--- src/rtl/miss_classifier_pkg.sv ---
// miss_classifier_pkg: shared types and classification rule for the miss classifier
package miss_classifier_pkg;
  localparam int WAYS_LOG_BITS = 3;
  typedef enum logic [1:0] {
    MISS_NONE  = 2'd0,
    COMPULSORY = 2'd1,
    CAPACITY   = 2'd2,
    CONFLICT   = 2'd3
  } miss_class_t;
  typedef enum logic [1:0] {
    ST_COUNT    = 2'd0,
    ST_EVAL     = 2'd1,
    ST_REQ      = 2'd2,
    ST_COOLDOWN = 2'd3
  } mutate_state_t;
  function automatic miss_class_t classify(input logic miss, input logic fa_hit, input logic fa_full);
    return !miss ? MISS_NONE : fa_hit ? CONFLICT : fa_full ? CAPACITY : COMPULSORY;
  endfunction
endpackage

--- src/rtl/miss_classifier_sat_counter.sv ---
// sat_counter: clearable up-counter that sticks at all-ones
//   clk, rst_n : clock, synchronous active-low reset
//   inc, clr   : increment request, clear (clear wins)
//   count      : current value
module sat_counter #(
  parameter int W = 16
) (
  input  logic         clk,
  input  logic         rst_n,
  input  logic         inc,
  input  logic         clr,
  output logic [W-1:0] count
);
  logic [W-1:0] r_count;
  always_ff @(posedge clk)
    if (!rst_n || clr) r_count <= '0;
    else if (inc && r_count != '1) r_count <= r_count + 1'b1;
  assign count = r_count;
endmodule

--- src/rtl/miss_classifier.sv ---
// miss_classifier: classifies real-cache misses and requests associativity mutations per epoch
//   access_*/full_assoc_*/real_cache_full : resolved access and shadow tag status
//   miss_class, miss_class_valid           : registered classification of the last access
//   *_cnt                                  : current-epoch saturating class counts
//   ways_log, mutate_req/ways_log/ack      : granted associativity and req/ack mutation handshake
//   epoch_done                             : pulse while the epoch is evaluated
module miss_classifier
  import miss_classifier_pkg::*;
#(
  parameter int EPOCH_LEN      = 1024,
  parameter int CNT_W          = 16,
  parameter int CONFLICT_HI    = 64,
  parameter int CONFLICT_LO    = 8,
  parameter int MIN_WAYS_LOG   = 0,
  parameter int MAX_WAYS_LOG   = 3,
  parameter int RESET_WAYS_LOG = 2,
  parameter int COOLDOWN       = 256
) (
  input  logic                     clk,
  input  logic                     rst_n,
  input  logic                     access_valid,
  input  logic                     access_miss,
  input  logic                     full_assoc_hit,
  input  logic                     full_assoc_full,
  input  logic                     real_cache_full,
  output miss_class_t              miss_class,
  output logic                     miss_class_valid,
  output logic [CNT_W-1:0]         compulsory_cnt,
  output logic [CNT_W-1:0]         capacity_cnt,
  output logic [CNT_W-1:0]         conflict_cnt,
  output logic [WAYS_LOG_BITS-1:0] ways_log,
  output logic                     mutate_req,
  output logic [WAYS_LOG_BITS-1:0] mutate_ways_log,
  input  logic                     mutate_ack,
  output logic                     epoch_done
);
  localparam int ACC_W = $clog2(EPOCH_LEN);
  localparam int CD_W  = $clog2(COOLDOWN + 1);
  localparam logic [WAYS_LOG_BITS-1:0] RST_WAYS = WAYS_LOG_BITS'(RESET_WAYS_LOG);
  mutate_state_t              r_state, w_next;
  miss_class_t                r_class, w_class;
  logic                       r_valid;
  logic [ACC_W-1:0]           r_acc;
  logic [CD_W-1:0]            r_cool;
  logic [WAYS_LOG_BITS-1:0]   r_ways, r_mwl, w_target;
  logic                       w_count, w_last, w_grow, w_shrink, w_change, w_ack, w_clr, w_cool_done;
  always_comb begin
    w_class     = classify(access_miss, full_assoc_hit, full_assoc_full);
    w_count     = r_state == ST_COUNT && access_valid;
    w_last      = w_count && r_acc == ACC_W'(EPOCH_LEN - 1);
    // thresholds are compared at full int width so narrow counters never truncate them
    w_grow      = 32'(conflict_cnt) >= CONFLICT_HI && 32'(r_ways) < MAX_WAYS_LOG;
    w_shrink    = 32'(conflict_cnt) <= CONFLICT_LO && capacity_cnt > conflict_cnt &&
                  real_cache_full && 32'(r_ways) > MIN_WAYS_LOG;
    w_change    = w_grow || w_shrink;
    w_target    = w_grow ? r_ways + 1'b1 : r_ways - 1'b1;
    w_ack       = r_state == ST_REQ && mutate_ack;
    w_clr       = (r_state == ST_EVAL && !w_change) || w_ack;
    w_cool_done = r_cool == CD_W'(COOLDOWN - 1);
    w_next      = r_state == ST_COUNT ? (w_last ? ST_EVAL : ST_COUNT) :
                  r_state == ST_EVAL  ? (w_change ? ST_REQ : ST_COUNT) :
                  r_state == ST_REQ   ? (mutate_ack ? ST_COOLDOWN : ST_REQ) :
                  (w_cool_done ? ST_COUNT : ST_COOLDOWN);
  end
  always_ff @(posedge clk)
    if (!rst_n) r_state <= ST_COUNT;
    else r_state <= w_next;
  always_ff @(posedge clk)
    if (!rst_n) begin
      r_class <= MISS_NONE;
      r_valid <= 1'b0;
      r_acc   <= '0;
      r_cool  <= '0;
      r_ways  <= RST_WAYS;
      r_mwl   <= RST_WAYS;
    end else begin
      r_valid <= access_valid;
      if (access_valid) r_class <= w_class;
      if (w_count) r_acc <= w_last ? '0 : r_acc + 1'b1;
      if (r_state == ST_EVAL && w_change) r_mwl <= w_target;
      if (w_ack) r_ways <= r_mwl;
      r_cool <= r_state == ST_COOLDOWN ? r_cool + 1'b1 : '0;
    end
  sat_counter #(.W(CNT_W)) u_compulsory (
    .clk(clk), .rst_n(rst_n), .inc(w_count && w_class == COMPULSORY), .clr(w_clr), .count(compulsory_cnt)
  );
  sat_counter #(.W(CNT_W)) u_capacity (
    .clk(clk), .rst_n(rst_n), .inc(w_count && w_class == CAPACITY), .clr(w_clr), .count(capacity_cnt)
  );
  sat_counter #(.W(CNT_W)) u_conflict (
    .clk(clk), .rst_n(rst_n), .inc(w_count && w_class == CONFLICT), .clr(w_clr), .count(conflict_cnt)
  );
  assign miss_class       = r_class;
  assign miss_class_valid = r_valid;
  assign ways_log         = r_ways;
  assign mutate_req       = r_state == ST_REQ;
  assign mutate_ways_log  = r_mwl;
  assign epoch_done       = r_state == ST_EVAL;
endmodule
--- config.mk ---
export PLATFORM = ihp-sg13g2
export DESIGN_NAME = miss_classifier
export DESIGN_NICKNAME = d
export VERILOG_FILES = /design/src/rtl/miss_classifier_pkg.sv /design/src/rtl/miss_classifier_sat_counter.sv /design/src/rtl/miss_classifier.sv
export SDC_FILE = /design/constraint.sdc
export NUM_CORES = 1
export LEC_CHECK = 0
export BUFFER_PORTS_ARGS = -buffer_cell sg13g2_buf_4
export CAP_MARGIN = 40
export CORE_ASPECT_RATIO = 1.75
export CORE_UTILIZATION = 40
export DETAILED_ROUTE_END_ITERATION = 10
export GPL_TIMING_DRIVEN = 0
export HOLD_SLACK_MARGIN = 0.12
export PLACE_DENSITY_LB_ADDON = 0.3
export SYNTH_ARGS = -nofsm -noshare
export SYNTH_HDL_FRONTEND = slang
export SYNTH_SLANG_ARGS = --single-unit
--- constraint.sdc ---
create_clock -name clk -period 1.5 [get_ports clk]
set_input_delay 0.225 -clock clk [delete_from_list [all_inputs] [get_ports clk]]
set_output_delay 0.225 -clock clk [all_outputs]
set_load 0.01 [all_outputs]
## Word level (Yosys, flattened, before mapping)

Index checks and enable logic that the tools add are counted.

| storage, ports and cells | value |
|---|---|
| input port bits | 8 |
| output and inout port bits | 59 |
| flip-flop bits (word level) | 78 |

| operators by class | value |
|---|---|
| reduce and logical (&&, ||, !) cells | 22 |
| multiplexer cells | 12 |
| $lt $le $gt $ge | 5 |
| add/subtract/negate cells | 7 |
| equality and inequality tests | 11 |

Operators by type and width:

| operator | count |
|---|---|
| $add A16 B1 Y16 const B | 3 |
| $ne A16 B16 Y1 const B | 3 |
| $ge A16 B7 Y1 const B | 1 |
| $gt A16 B16 Y1 | 1 |
| $le A16 B4 Y1 const B | 1 |
| $mux W2 | 8 |
| $logic_and A1 B1 Y1 | 15 |
| $add A10 B1 Y10 const B | 1 |
| $eq A10 B10 Y1 const B | 1 |
| $mux W10 | 1 |
| $add A9 B1 Y9 const B | 1 |
| $eq A9 B8 Y1 const B | 1 |
| $eq A2 B2 Y1 const B | 4 |
| $eq A2 B1 Y1 const B | 2 |
| $add A3 B1 Y3 const B | 1 |
| $gt A3 B1 Y1 const B | 1 |
| $logic_or A1 B1 Y1 | 3 |
| $lt A3 B2 Y1 const B | 1 |
| $mux W3 | 1 |
| $sub A3 B1 Y3 const B | 1 |
| $logic_not A1 Y1 | 2 |
| $logic_not A2 Y1 | 1 |
| $mux W1 | 2 |
| $reduce_and A2 Y1 | 1 |

## Longest topological paths before layout

Gate-level depths: netlist of the first run.

| depth | value |
|---|---|
| depth after elaboration | 9 |
| depth in mapped cells | 11 |
| depth with buffers taken out | 7 |

## Hierarchy

A second synthesis of the first run with hierarchy kept.

| second synthesis, totals | value |
|---|---|
| cells, all modules | 518 |
| area total of the unflattened synthesis | 8130.3 µm² |

By module, submodules not included:

| module | area an instance (µm²) | sequential area each (µm²) | instances | cells an instance |
|---|---|---|---|---|
| sat_counter | 1547.7 | 783.8 | 3 | 95 |
| miss_classifier | 3487.2 | 1469.7 | 1 | 233 |

## Worst setup path after synthesis of the first run

OpenSTA, ideal clock, no wires.

| timing path | value |
|---|---|
| path type | register -> register |
| start | register u_conflict.r_count[10] (netlist: u_conflict.count[10]) |
| end | register u_capacity.r_count[4] (netlist: u_capacity.count[4]) |
| buffers on the path | 4 |
| setup time | 0.133 ns |
| path slack | 0.092 ns |
| data required time | 1.367 ns |
| clock period less this slack | 1.408 ns |
| cell stages (with the launch flop) | 12 |
| arrival | 1.275 ns |
| cells stage by stage | dfrbpq_1 -> buf_2 -> nor4_1 -> nand3_1 -> buf_4 -> nor4_2 -> a21oi_1 -> a21oi_1 -> a21oi_2 -> buf_8 -> buf_8 -> nor3_1 |

| between the ends | value |
|---|---|
| cells in the longest elaborated chain, start to end | 9 |
| elaborated cells between the ends (all ways) | 12 |
| those cells by class | 3 x order compare; 9 x reduce/logical |

RTL lines:

| element | RTL line | RTL |
|---|---|---|
| start, declared | miss_classifier_sat_counter.sv:14 | `logic [W-1:0] r_count;` |
| start signal, assigned | miss_classifier_sat_counter.sv:17 | `else if (inc && r_count != '1) r_count <= r_count + 1'b1;` |
| $le A16 B4 Y1 or $gt A16 B16 Y1 (tied branches) | miss_classifier.sv:53 | `w_shrink = 32'(conflict_cnt) <= CONFLICT_LO && capacity_cnt > conflict_cnt &&` |
| $logic_and A1 B1 Y1 (2 in series) | miss_classifier.sv:53 |  |
| $logic_and A1 B1 Y1 | miss_classifier.sv:54 | `real_cache_full && 32'(r_ways) > MIN_WAYS_LOG;` |
| $logic_or A1 B1 Y1 (*) | miss_classifier.sv:55 | `w_change = w_grow \|\| w_shrink;` |
| $logic_not A1 Y1 (*) | miss_classifier.sv:58 | `w_clr = (r_state == ST_EVAL && !w_change) \|\| w_ack;` |
| $logic_and A1 B1 Y1 (*) | miss_classifier.sv:58 |  |
| $logic_or A1 B1 Y1 (*) | miss_classifier.sv:58 |  |
| $logic_or A1 B1 Y1 (*) | miss_classifier_sat_counter.sv:16 | `if (!rst_n \|\| clr) r_count <= '0;` |
| end signal, assigned | miss_classifier_sat_counter.sv:17 |  |
| end, declared | miss_classifier_sat_counter.sv:14 |  |

Mark *: on every way between the ends. The rest lies on a longest branch, timed or not.
A chain may end at the register's enable or synchronous reset.

## Worst setup path after layout of the first run

| timing path | value |
|---|---|
| start | register u_conflict.r_count[7] (netlist: u_conflict.count[7]) |
| end | register u_conflict.r_count[6] (netlist: u_conflict.count[6]) |

| between the ends | value |
|---|---|
| cells in the longest elaborated chain, start to end | 9 |
| elaborated cells between the ends (all ways) | 14 |
| those cells by class | 3 x order compare; 1 x eq/ne; 10 x reduce/logical |

RTL lines:

| element | RTL line |
|---|---|
| $le A16 B4 Y1 or $gt A16 B16 Y1 (tied branches) | miss_classifier.sv:53 |
| $logic_and A1 B1 Y1 (2 in series) | miss_classifier.sv:53 |
| $logic_and A1 B1 Y1 | miss_classifier.sv:54 |
| $logic_or A1 B1 Y1 | miss_classifier.sv:55 |
| $logic_not A1 Y1 | miss_classifier.sv:58 |
| $logic_and A1 B1 Y1 | miss_classifier.sv:58 |
| $logic_or A1 B1 Y1 | miss_classifier.sv:58 |
| $logic_or A1 B1 Y1 | miss_classifier_sat_counter.sv:16 |

Parallel ways exist; a longest one is shown, timed or not.

==> impl_results.md, run 1 <==
- Max_cap viols: 0
- Vias: 4106
- Cell mode on critical path: buf_8
- Clock transition at the registers of the reported paths: 0.03 ns
- Crit path largest cell delay: 0.19 ns
- Die X: 143 um
- WHS Path Cells: 3
- Post-Syn Area: 0.00809 sq mm
- Initial antenna violation count: 0
- Top FF cell, synth: dfrbpq_1
- Rel. slew slack: 85.5%
- Multi-input combinational cell area: 0.00412 sq mm
- DRC viols: 0
- Worst Hold Class: in2reg
- Worst r2r src: u_conflict.count[7]$_SDFFE_PP0P_
- Port Buffers: 66
- RSZ-0062 raised after global routing: true
- Register area share after synthesis: 47.2%
- Die H: between 200 and 250 um
- Final Hold Viols: 0
- CP max-delay cell: dfrbpq_2
- Core ar.: slightly below 0.02 sq mm
- Failing checks: max-fanout violations, negative setup slack
- Remaining Overflow, GRT: 0
- Endpoint class of the critical path: flop
- Post-Syn Instances: between 500 and 600
- WL Metal3: approximately 6300 um
- WL final: around 18000 um
- Final HPWL from detailed placement: 13200 um
- CTS Buf Count: 17
- Clock Skew: 0.00881 ns
- Pre-antenna DRT Iters: 4
- RePlAce Congestion: 0.525
- Starting Density: between 40% and 50%
- Number of global-route vias before repair: slightly above 4000
- Maximum ir drop on the vdd rail: 0.00650 V
- Design Power: 5.25 mW
- Max Buffers Root-to-Sink: 2
- Antenna Nets Post-Route: 0
- Peak Freq: 0.598 GHz
- Crit path DAT: 1.83 ns
- Max-fanout violation count: 1
- Syn_area_per_cell: 16.0 sq um
- Worst-path fanout max: 8
- R2R depth: 13
- Metal4 WL: about 1000 um
- CTS tree: built
- Slew @ Worst Pin: 0.365 ns
- Syn-to-layout area delta: 45.9%
- Flops & latches, synth: 78
- Nets: 732
- Critical path class: reg2reg
- Worst hold start: rst_n
- FF+latch area: ~0.0039 sq mm
- CP required: roughly 1.7 ns
- Largest net degree at the start of global routing: 17
- H-Tree Depth: 4
- Hold EP: r_state[1]$_SDFF_PP0_
- Setup TNS: -6.25 ns
- Row count: 49
- Syn. warnings: 1
- Die Footprint: 0.0318 sq mm
- RR Endpoint: u_conflict.count[6]$_SDFFE_PP0P_
- Worst setup margin: -0.173 ns
- DP Worst Slack: -0.647 ns
- Worst setup SP type: flop
- CTS Root Cell: buf_8
- Layout Utilization: 59.5%
- Tap Count: 0
- DRT Metal2 WL: 10600 um
- Final Max Tran Viols: 0
- Reg2reg setup slack: -0.17 ns
- Ports: 67
- Final period util: 112%
- Final Critical Period: 1.67 ns
- WL per Instance: 24.8 um
- CTS sink count: 78
- Global-route wire length before repair: between 20000 and 30000 um
- P_leak: 596 nW
- Fraction of layout cells with a size suffix above 1: 28.7%
- ANT cells: 0
- Routed vias/inst: around 5.7
- DRT iter0 DRCs: 278
- Total GRT Usage: 7.99%
- Power per Cell Area: 445 mW/mm^2
- Clock Latency Late Sink: about 0.30 ns
- CP Cell Sequence: buf_8, buf_16, xnor2_1, nand4_1, nor3_2, nand3_1, nand4_1, buf_2, a21oi_2, buf_4, buf_8, buf_8, nor4_1
- Fill cells: 1028
- Setup-failing EPs final: 52
- Status: finished, violations left
- Synth cell types: 32
## cells in the final DEF (no fill, tap or decap), types with 16 or more instances in the layout
| master | count |
|---|---|
| dfrbpq_1 | 62 |
| nor4_2 | 17 |
| inv_1 | 26 |
| buf_1 | 53 |
| nand3_1 | 29 |
| nand2_1 | 32 |
| buf_8 | 21 |
| tiehi | 78 |
| buf_4 | 70 |
| xnor2_1 | 32 |
| nor3_2 | 39 |
| nand4_1 | 18 |
| dfrbpq_2 | 16 |
| buf_16 | 24 |
| nor2_1 | 48 |
| xor2_1 | 22 |
## state kept, by name (all words and copies together) (netlist names)
| register | cells |
|---|---|
| ways_log | 3 |
| mutate_ways_log | 3 |
| u_conflict.count | 16 |
| u_capacity.count | 16 |
| r_acc | 10 |
| r_state | 2 |
| r_cool | 9 |
| miss_class | 2 |
| miss_class_valid | 1 |
| u_compulsory.count | 16 |
## power by group
| part | total (mW) | switching, mW | internal [mW] |
|---|---|---|---|
| logic | 0.132 | 0.0853 | 0.0469 |
| clock network | 2.28 | 0.684 | 1.60 |
| registers | 2.83 | 0.00830 | 2.83 |
## how the worst max path moves through the flow
stage	start	endpoint	slack (ns)	cells past startpoint
2_1_floorplan	u_conflict.count[10]$_SDFFE_PP0P_	u_capacity.count[4]$_SDFFE_PP0P_	0.09	11
3_3_place_gp	full_assoc_full	u_capacity.count[14]$_SDFFE_PP0P_	-0.23	7
3_5_place_dp	u_conflict.count[8]$_SDFFE_PP0P_	u_capacity.count[1]$_SDFFE_PP0P_	-0.65	13
4_1_cts	u_conflict.count[9]$_SDFFE_PP0P_	u_compulsory.count[10]$_SDFFE_PP0P_	-0.12	12
5_1_grt	u_conflict.count[7]$_SDFFE_PP0P_	u_compulsory.count[8]$_SDFFE_PP0P_	-0.27	13
6_report	u_conflict.count[7]$_SDFFE_PP0P_	u_conflict.count[6]$_SDFFE_PP0P_	-0.17	13
## timing repair
item,4_1_cts,5_1_grt
hold buffers,1,0
gates resized for setup,124,3
endpoints found under the hold margin,2,0
endpoints found under the setup margin,52,52
pin swaps,45,14
setup buffers,45,2
## synth_stat cells, types with 4 or more instances
cell	n	area, sq um
nor2b_1	14	127
dfrbpq_1	78	3820
a221oi_1	6	87.1
and2_1	13	118
nand3_1	29	263
and4_1	7	102
nand4_1	18	196
mux2_1	4	72.6
nand2_1	34	247
xor2_1	22	319
o21ai_1	14	127
a21oi_1	15	136
nor2_1	49	356
buf_2	20	181
inv_1	24	131
nor4_1	22	240
buf_4	4	58.1
buf_1	14	102
buf_8	5	118
xnor2_1	32	464
nor3_2	4	65.3
or2_1	5	45.4
nand2b_1	10	90.7
nor3_1	46	417
## logic make-up (layout without fill, tap and decap cells)
logic type             after synthesis  after routing  share of synthesized area, %
AO/OA/AOI/OAI                       40             40                          5.16
buffers and inverters               67            209                          7.29
multiplexers                         4              4                         0.897
XOR/XNOR                            54             54                          9.69
other                                1             78                        0.0897
flip-flops                          78             78                          47.2
AND/OR/NAND/NOR                    261            261                          29.7
## layout make-up
cell class	count	share of cell area (%)
Multi-Input combinational cell	359	34.9
Sequential cell	78	32.6
Clock buffer	17	6.35
Timing Repair Buffer	129	14.8
Buffer	37	5.30
Inverter	24	1.11
Clock inverter	2	0.0922
Tie cell	78	4.80
## critical path: cells and delay by family, from the launching register on
family / cells / cell delay (ns)
buffers and inverters: 6 / 0.52
xor gates and xnor gates: 1 / 0.10
DFF: 1 / 0.19
AOI/OAI and AO/OA: 1 / 0.08
and+or+nand+nor: 5 / 0.63
## layer usage
| layer | GRT usage [%] | part of all wire (%) | up-vias |
|---|---|---|---|
| Metal5 | 0 | 0 | - |
| Metal4 | 0.967 | 5.7 | 0 |
| Metal3 | 10.1 | 35 | 121 |
| Metal2 | 22.4 | 59 | 1843 |
| Metal1 | - | - | 2142 |
## per-stage QoR
| step | cells | cell area, sq um | hold WS (ns) |
|---|---|---|---|
| 2_1_floorplan | 582 | 8650 | 0.281 |
| 3_3_place_gp | 648 | 9610 | 0.298 |
| 3_5_place_dp | 664 | 9730 | 0.311 |
| 4_1_cts | 723 | 11800 | 0.145 |
| 5_1_grt | 724 | 11800 | 0.152 |
| 6_report | 724 | 11800 | 0.173 |
No activity file was read; power rests on OpenSTA's default activity.
==> inputs of run 2 (changes only) <==
--- a/config.mk
+++ b/config.mk
@@ -5,14 +5,15 @@
 export SDC_FILE = /design/constraint.sdc
 export NUM_CORES = 1
 export LEC_CHECK = 0
-export BUFFER_PORTS_ARGS = -buffer_cell sg13g2_buf_4
 export CAP_MARGIN = 40
 export CORE_ASPECT_RATIO = 1.75
 export CORE_UTILIZATION = 40
 export DETAILED_ROUTE_END_ITERATION = 10
+export DONT_BUFFER_PORTS = 1
 export GPL_TIMING_DRIVEN = 0
 export HOLD_SLACK_MARGIN = 0.12
 export PLACE_DENSITY_LB_ADDON = 0.3
+export REMOVE_ABC_BUFFERS = 1
 export SYNTH_ARGS = -nofsm -noshare
 export SYNTH_HDL_FRONTEND = slang
 export SYNTH_SLANG_ARGS = --single-unit
==> constraint.sdc (replaced) <==
create_clock -name clk -period 1.65 [get_ports clk]
set_input_delay 0.2475 -clock clk [delete_from_list [all_inputs] [get_ports clk]]
set_output_delay 0.2475 -clock clk [all_outputs]
set_load 0.01 [all_outputs]
==> impl_results.md, run 2 (same netlist as run 1, synthesis figures left out) <==
- Status: finished, violations left
- Failing checks: max-fanout violations, negative setup slack
- Row count: 49
- DP Worst Slack: -0.775 ns
- Clock transition at the registers of the reported paths: 0.03 ns
- Tap Count: 0
- GRT Metal3 Usage: 10.2%
- Number of global-route vias before repair: approximately 3700
- Final period util: 105%
- Metal4 Usage GRT: 0.0144%
- CP max-delay cell: dfrbpq_2
- Cell Count, Final, Fillers Out: 630
- Die X: between 100 and 150 um
- DRC viols: 0
- Clock Skew: 0.00620 ns
- Critical path class: reg2reg
- Worst r2r src: u_conflict.count[14]$_SDFFE_PP0P_
- RSZ-0062 raised after global routing: true
- WHS Path Cells: 3
- Slew @ Worst Pin: about 0.40 ns
- Clock Latency Late Sink: between 0.2 and 0.3 ns
- Reg2reg setup slack: -0.09 ns
- Setup-failing EPs final: 34
- Routed vias/inst: 5.95
- Design Power: 4.74 mW
- RR Endpoint: u_compulsory.count[7]$_SDFFE_PP0P_
- Initial antenna violation count: 0
- Max_cap viols: 0
- Crit path largest cell delay: around 0.25 ns
- Pre-antenna DRT Iters: 4
- WL final: about 17000 um
- Worst setup margin: -0.0900 ns
- Syn-to-layout area delta: 30.4%
- Min Hold Slack: approximately 0.14 ns
- Final Critical Period: between 1.5 and 2 ns
- Placed instance area: 0.00835 sq mm
- CTS Buf Count: 17
- CP required: 1.80 ns
- CTS tree: built
- Most common cell after layout, fill and taps aside: tiehi
- Global-route wire length before repair: roughly 27000 um
- ANT cells: 0
- CP Cell Sequence: xnor2_1, nand4_1, buf_4, buf_8, or2_1, or3_1, nand4_1, buf_1, a21oi_2, buf_8, buf_16, buf_16, buf_2, nor4_2
- Worst hold start: access_valid
- Endpoint class of the critical path: flop
- Remaining Overflow, GRT: 0
- Max-fanout violation count: 1
- Maximum ir drop on the vdd rail: 0.00709 V
- DRT iter0 DRCs: 247
- Antenna Nets Post-Route: 0
- Starting Density: 40.8%
- Crit path DAT: between 1.5 and 2 ns
- Nets: roughly 640
- Final HPWL from detailed placement: 12100 um
- Worst setup SP type: flop
- FF+latch area: 0.00385 sq mm
- Final Max Tran Viols: 0
- Ports: 67
- RePlAce Congestion: 0.474
- Rel. slew slack: 84.1%
- Die H: 223 um
- Hold EP: r_acc[0]$_SDFFE_PN0P_
- Port Buffers: 0
- Peak Freq: 0.575 GHz
- Final instance area: ~0.011 sq mm
- Worst-path fanout max: 7
- H-Tree Depth: 4
- CTS sink count: 78
- Core ar.: 0.0198 sq mm
- Vias: 3749
- P_leak: about 650 nW
- Commonest cells after routing, fill and taps aside: tiehi (78), dfrbpq_1 (61), nor2_1 (49)
- DP Cell Count: 561
- Fraction of layout cells with a size suffix above 1: 20.6%
- Global route hottest layer: Metal2
- Metal2 usage: 21.4%
- CTS Root Cell: buf_8
- Die Footprint: ~0.032 sq mm
- Max Buffers Root-to-Sink: 2
- Worst Hold Class: in2reg
- Power per Cell Area: 449 mW/mm^2
- Total GRT Usage: under 10%
- R2R depth: 14
- WL per Instance: 27.3 um
- Final Hold Viols: 0
- Largest net degree at the start of global routing: 17
- Multi-input combinational cell area: 0.00412 sq mm
- Fill cells: 1078
run 2: cell count changes in the layout (fill, tap and decap cells not counted), moves of 4 or more:
cell           delta
buf_8             -4
buf_4            -68
dlygate4sd3_1     +4
buf_2             -4
buf_1            -21
run 2: layout make-up:
cell class                      instances  share of cell area, %
Tie cell                               78                   5.36
Clock buffer                           17                   7.10
Multi-Input combinational cell        359                   39.0
Clock inverter                          2                  0.103
Inverter                               24                   1.24
Timing Repair Buffer                   72                   10.7
Sequential cell                        78                   36.5
run 2: per-layer routing:
metal	vias to the layer above	wire, um
Metal4	2	533
Metal1	1958	-
Metal2	1702	10200
Metal5	-	5
Metal3	87	6470
run 2: report_power, final:
| group | total [mW] | switching [mW] | internal [mW] |
|---|---|---|---|
| clock | 2.07 | 0.614 | 1.45 |
| combinational | 0.0947 | 0.0659 | 0.0287 |
| sequential | 2.58 | 0.0109 | 2.57 |
run 2: stage by stage:
stage / util, % / TNS, ns
after CTS: 52.2 / -1.68
after global placement: 41.3 / -46.72
after floorplan: - / -7.17
after global routing: 53.2 / -7.56
after detailed placement: 42.1 / -26.55
final: 53.2 / -1.41
run 2: how the worst max path moves through the flow:
stage,startpoint,to,slack [ns],depth (start not counted)
detailed placement,u_conflict.count[7]$_SDFFE_PP0P_,u_capacity.count[7]$_SDFFE_PP0P_,-0.77,11
floorplan,u_conflict.count[7]$_SDFFE_PP0P_,u_capacity.count[12]$_SDFFE_PP0P_,-0.16,6
finish,u_conflict.count[14]$_SDFFE_PP0P_,u_compulsory.count[7]$_SDFFE_PP0P_,-0.09,14
global placement,u_conflict.count[7]$_SDFFE_PP0P_,u_compulsory.count[3]$_SDFFE_PP0P_,-0.98,6
global route,u_conflict.count[14]$_SDFFE_PP0P_,u_compulsory.count[4]$_SDFFE_PP0P_,-0.23,13
CTS,u_conflict.count[15]$_SDFFE_PP0P_,u_capacity.count[6]$_SDFFE_PP0P_,-0.11,14
run 2: repair_timing:
item	4_1_cts	5_1_grt
hold buffers	5	0
setup endpoints to repair	52	52
resized for setup	120	18
pin swaps	53	17
setup buffers	36	21
endpoints found under the hold margin	8	0
run 2: worst max-delay path, delay by kind of cell (launching register included):
family | cells | cell delay, ns
buffers and inverters | 7 | 0.62
AND/OR/NAND/NOR | 5 | 0.54
flip-flops | 1 | 0.25
XOR/XNOR | 1 | 0.12
AO/OA/AOI/OAI | 1 | 0.09
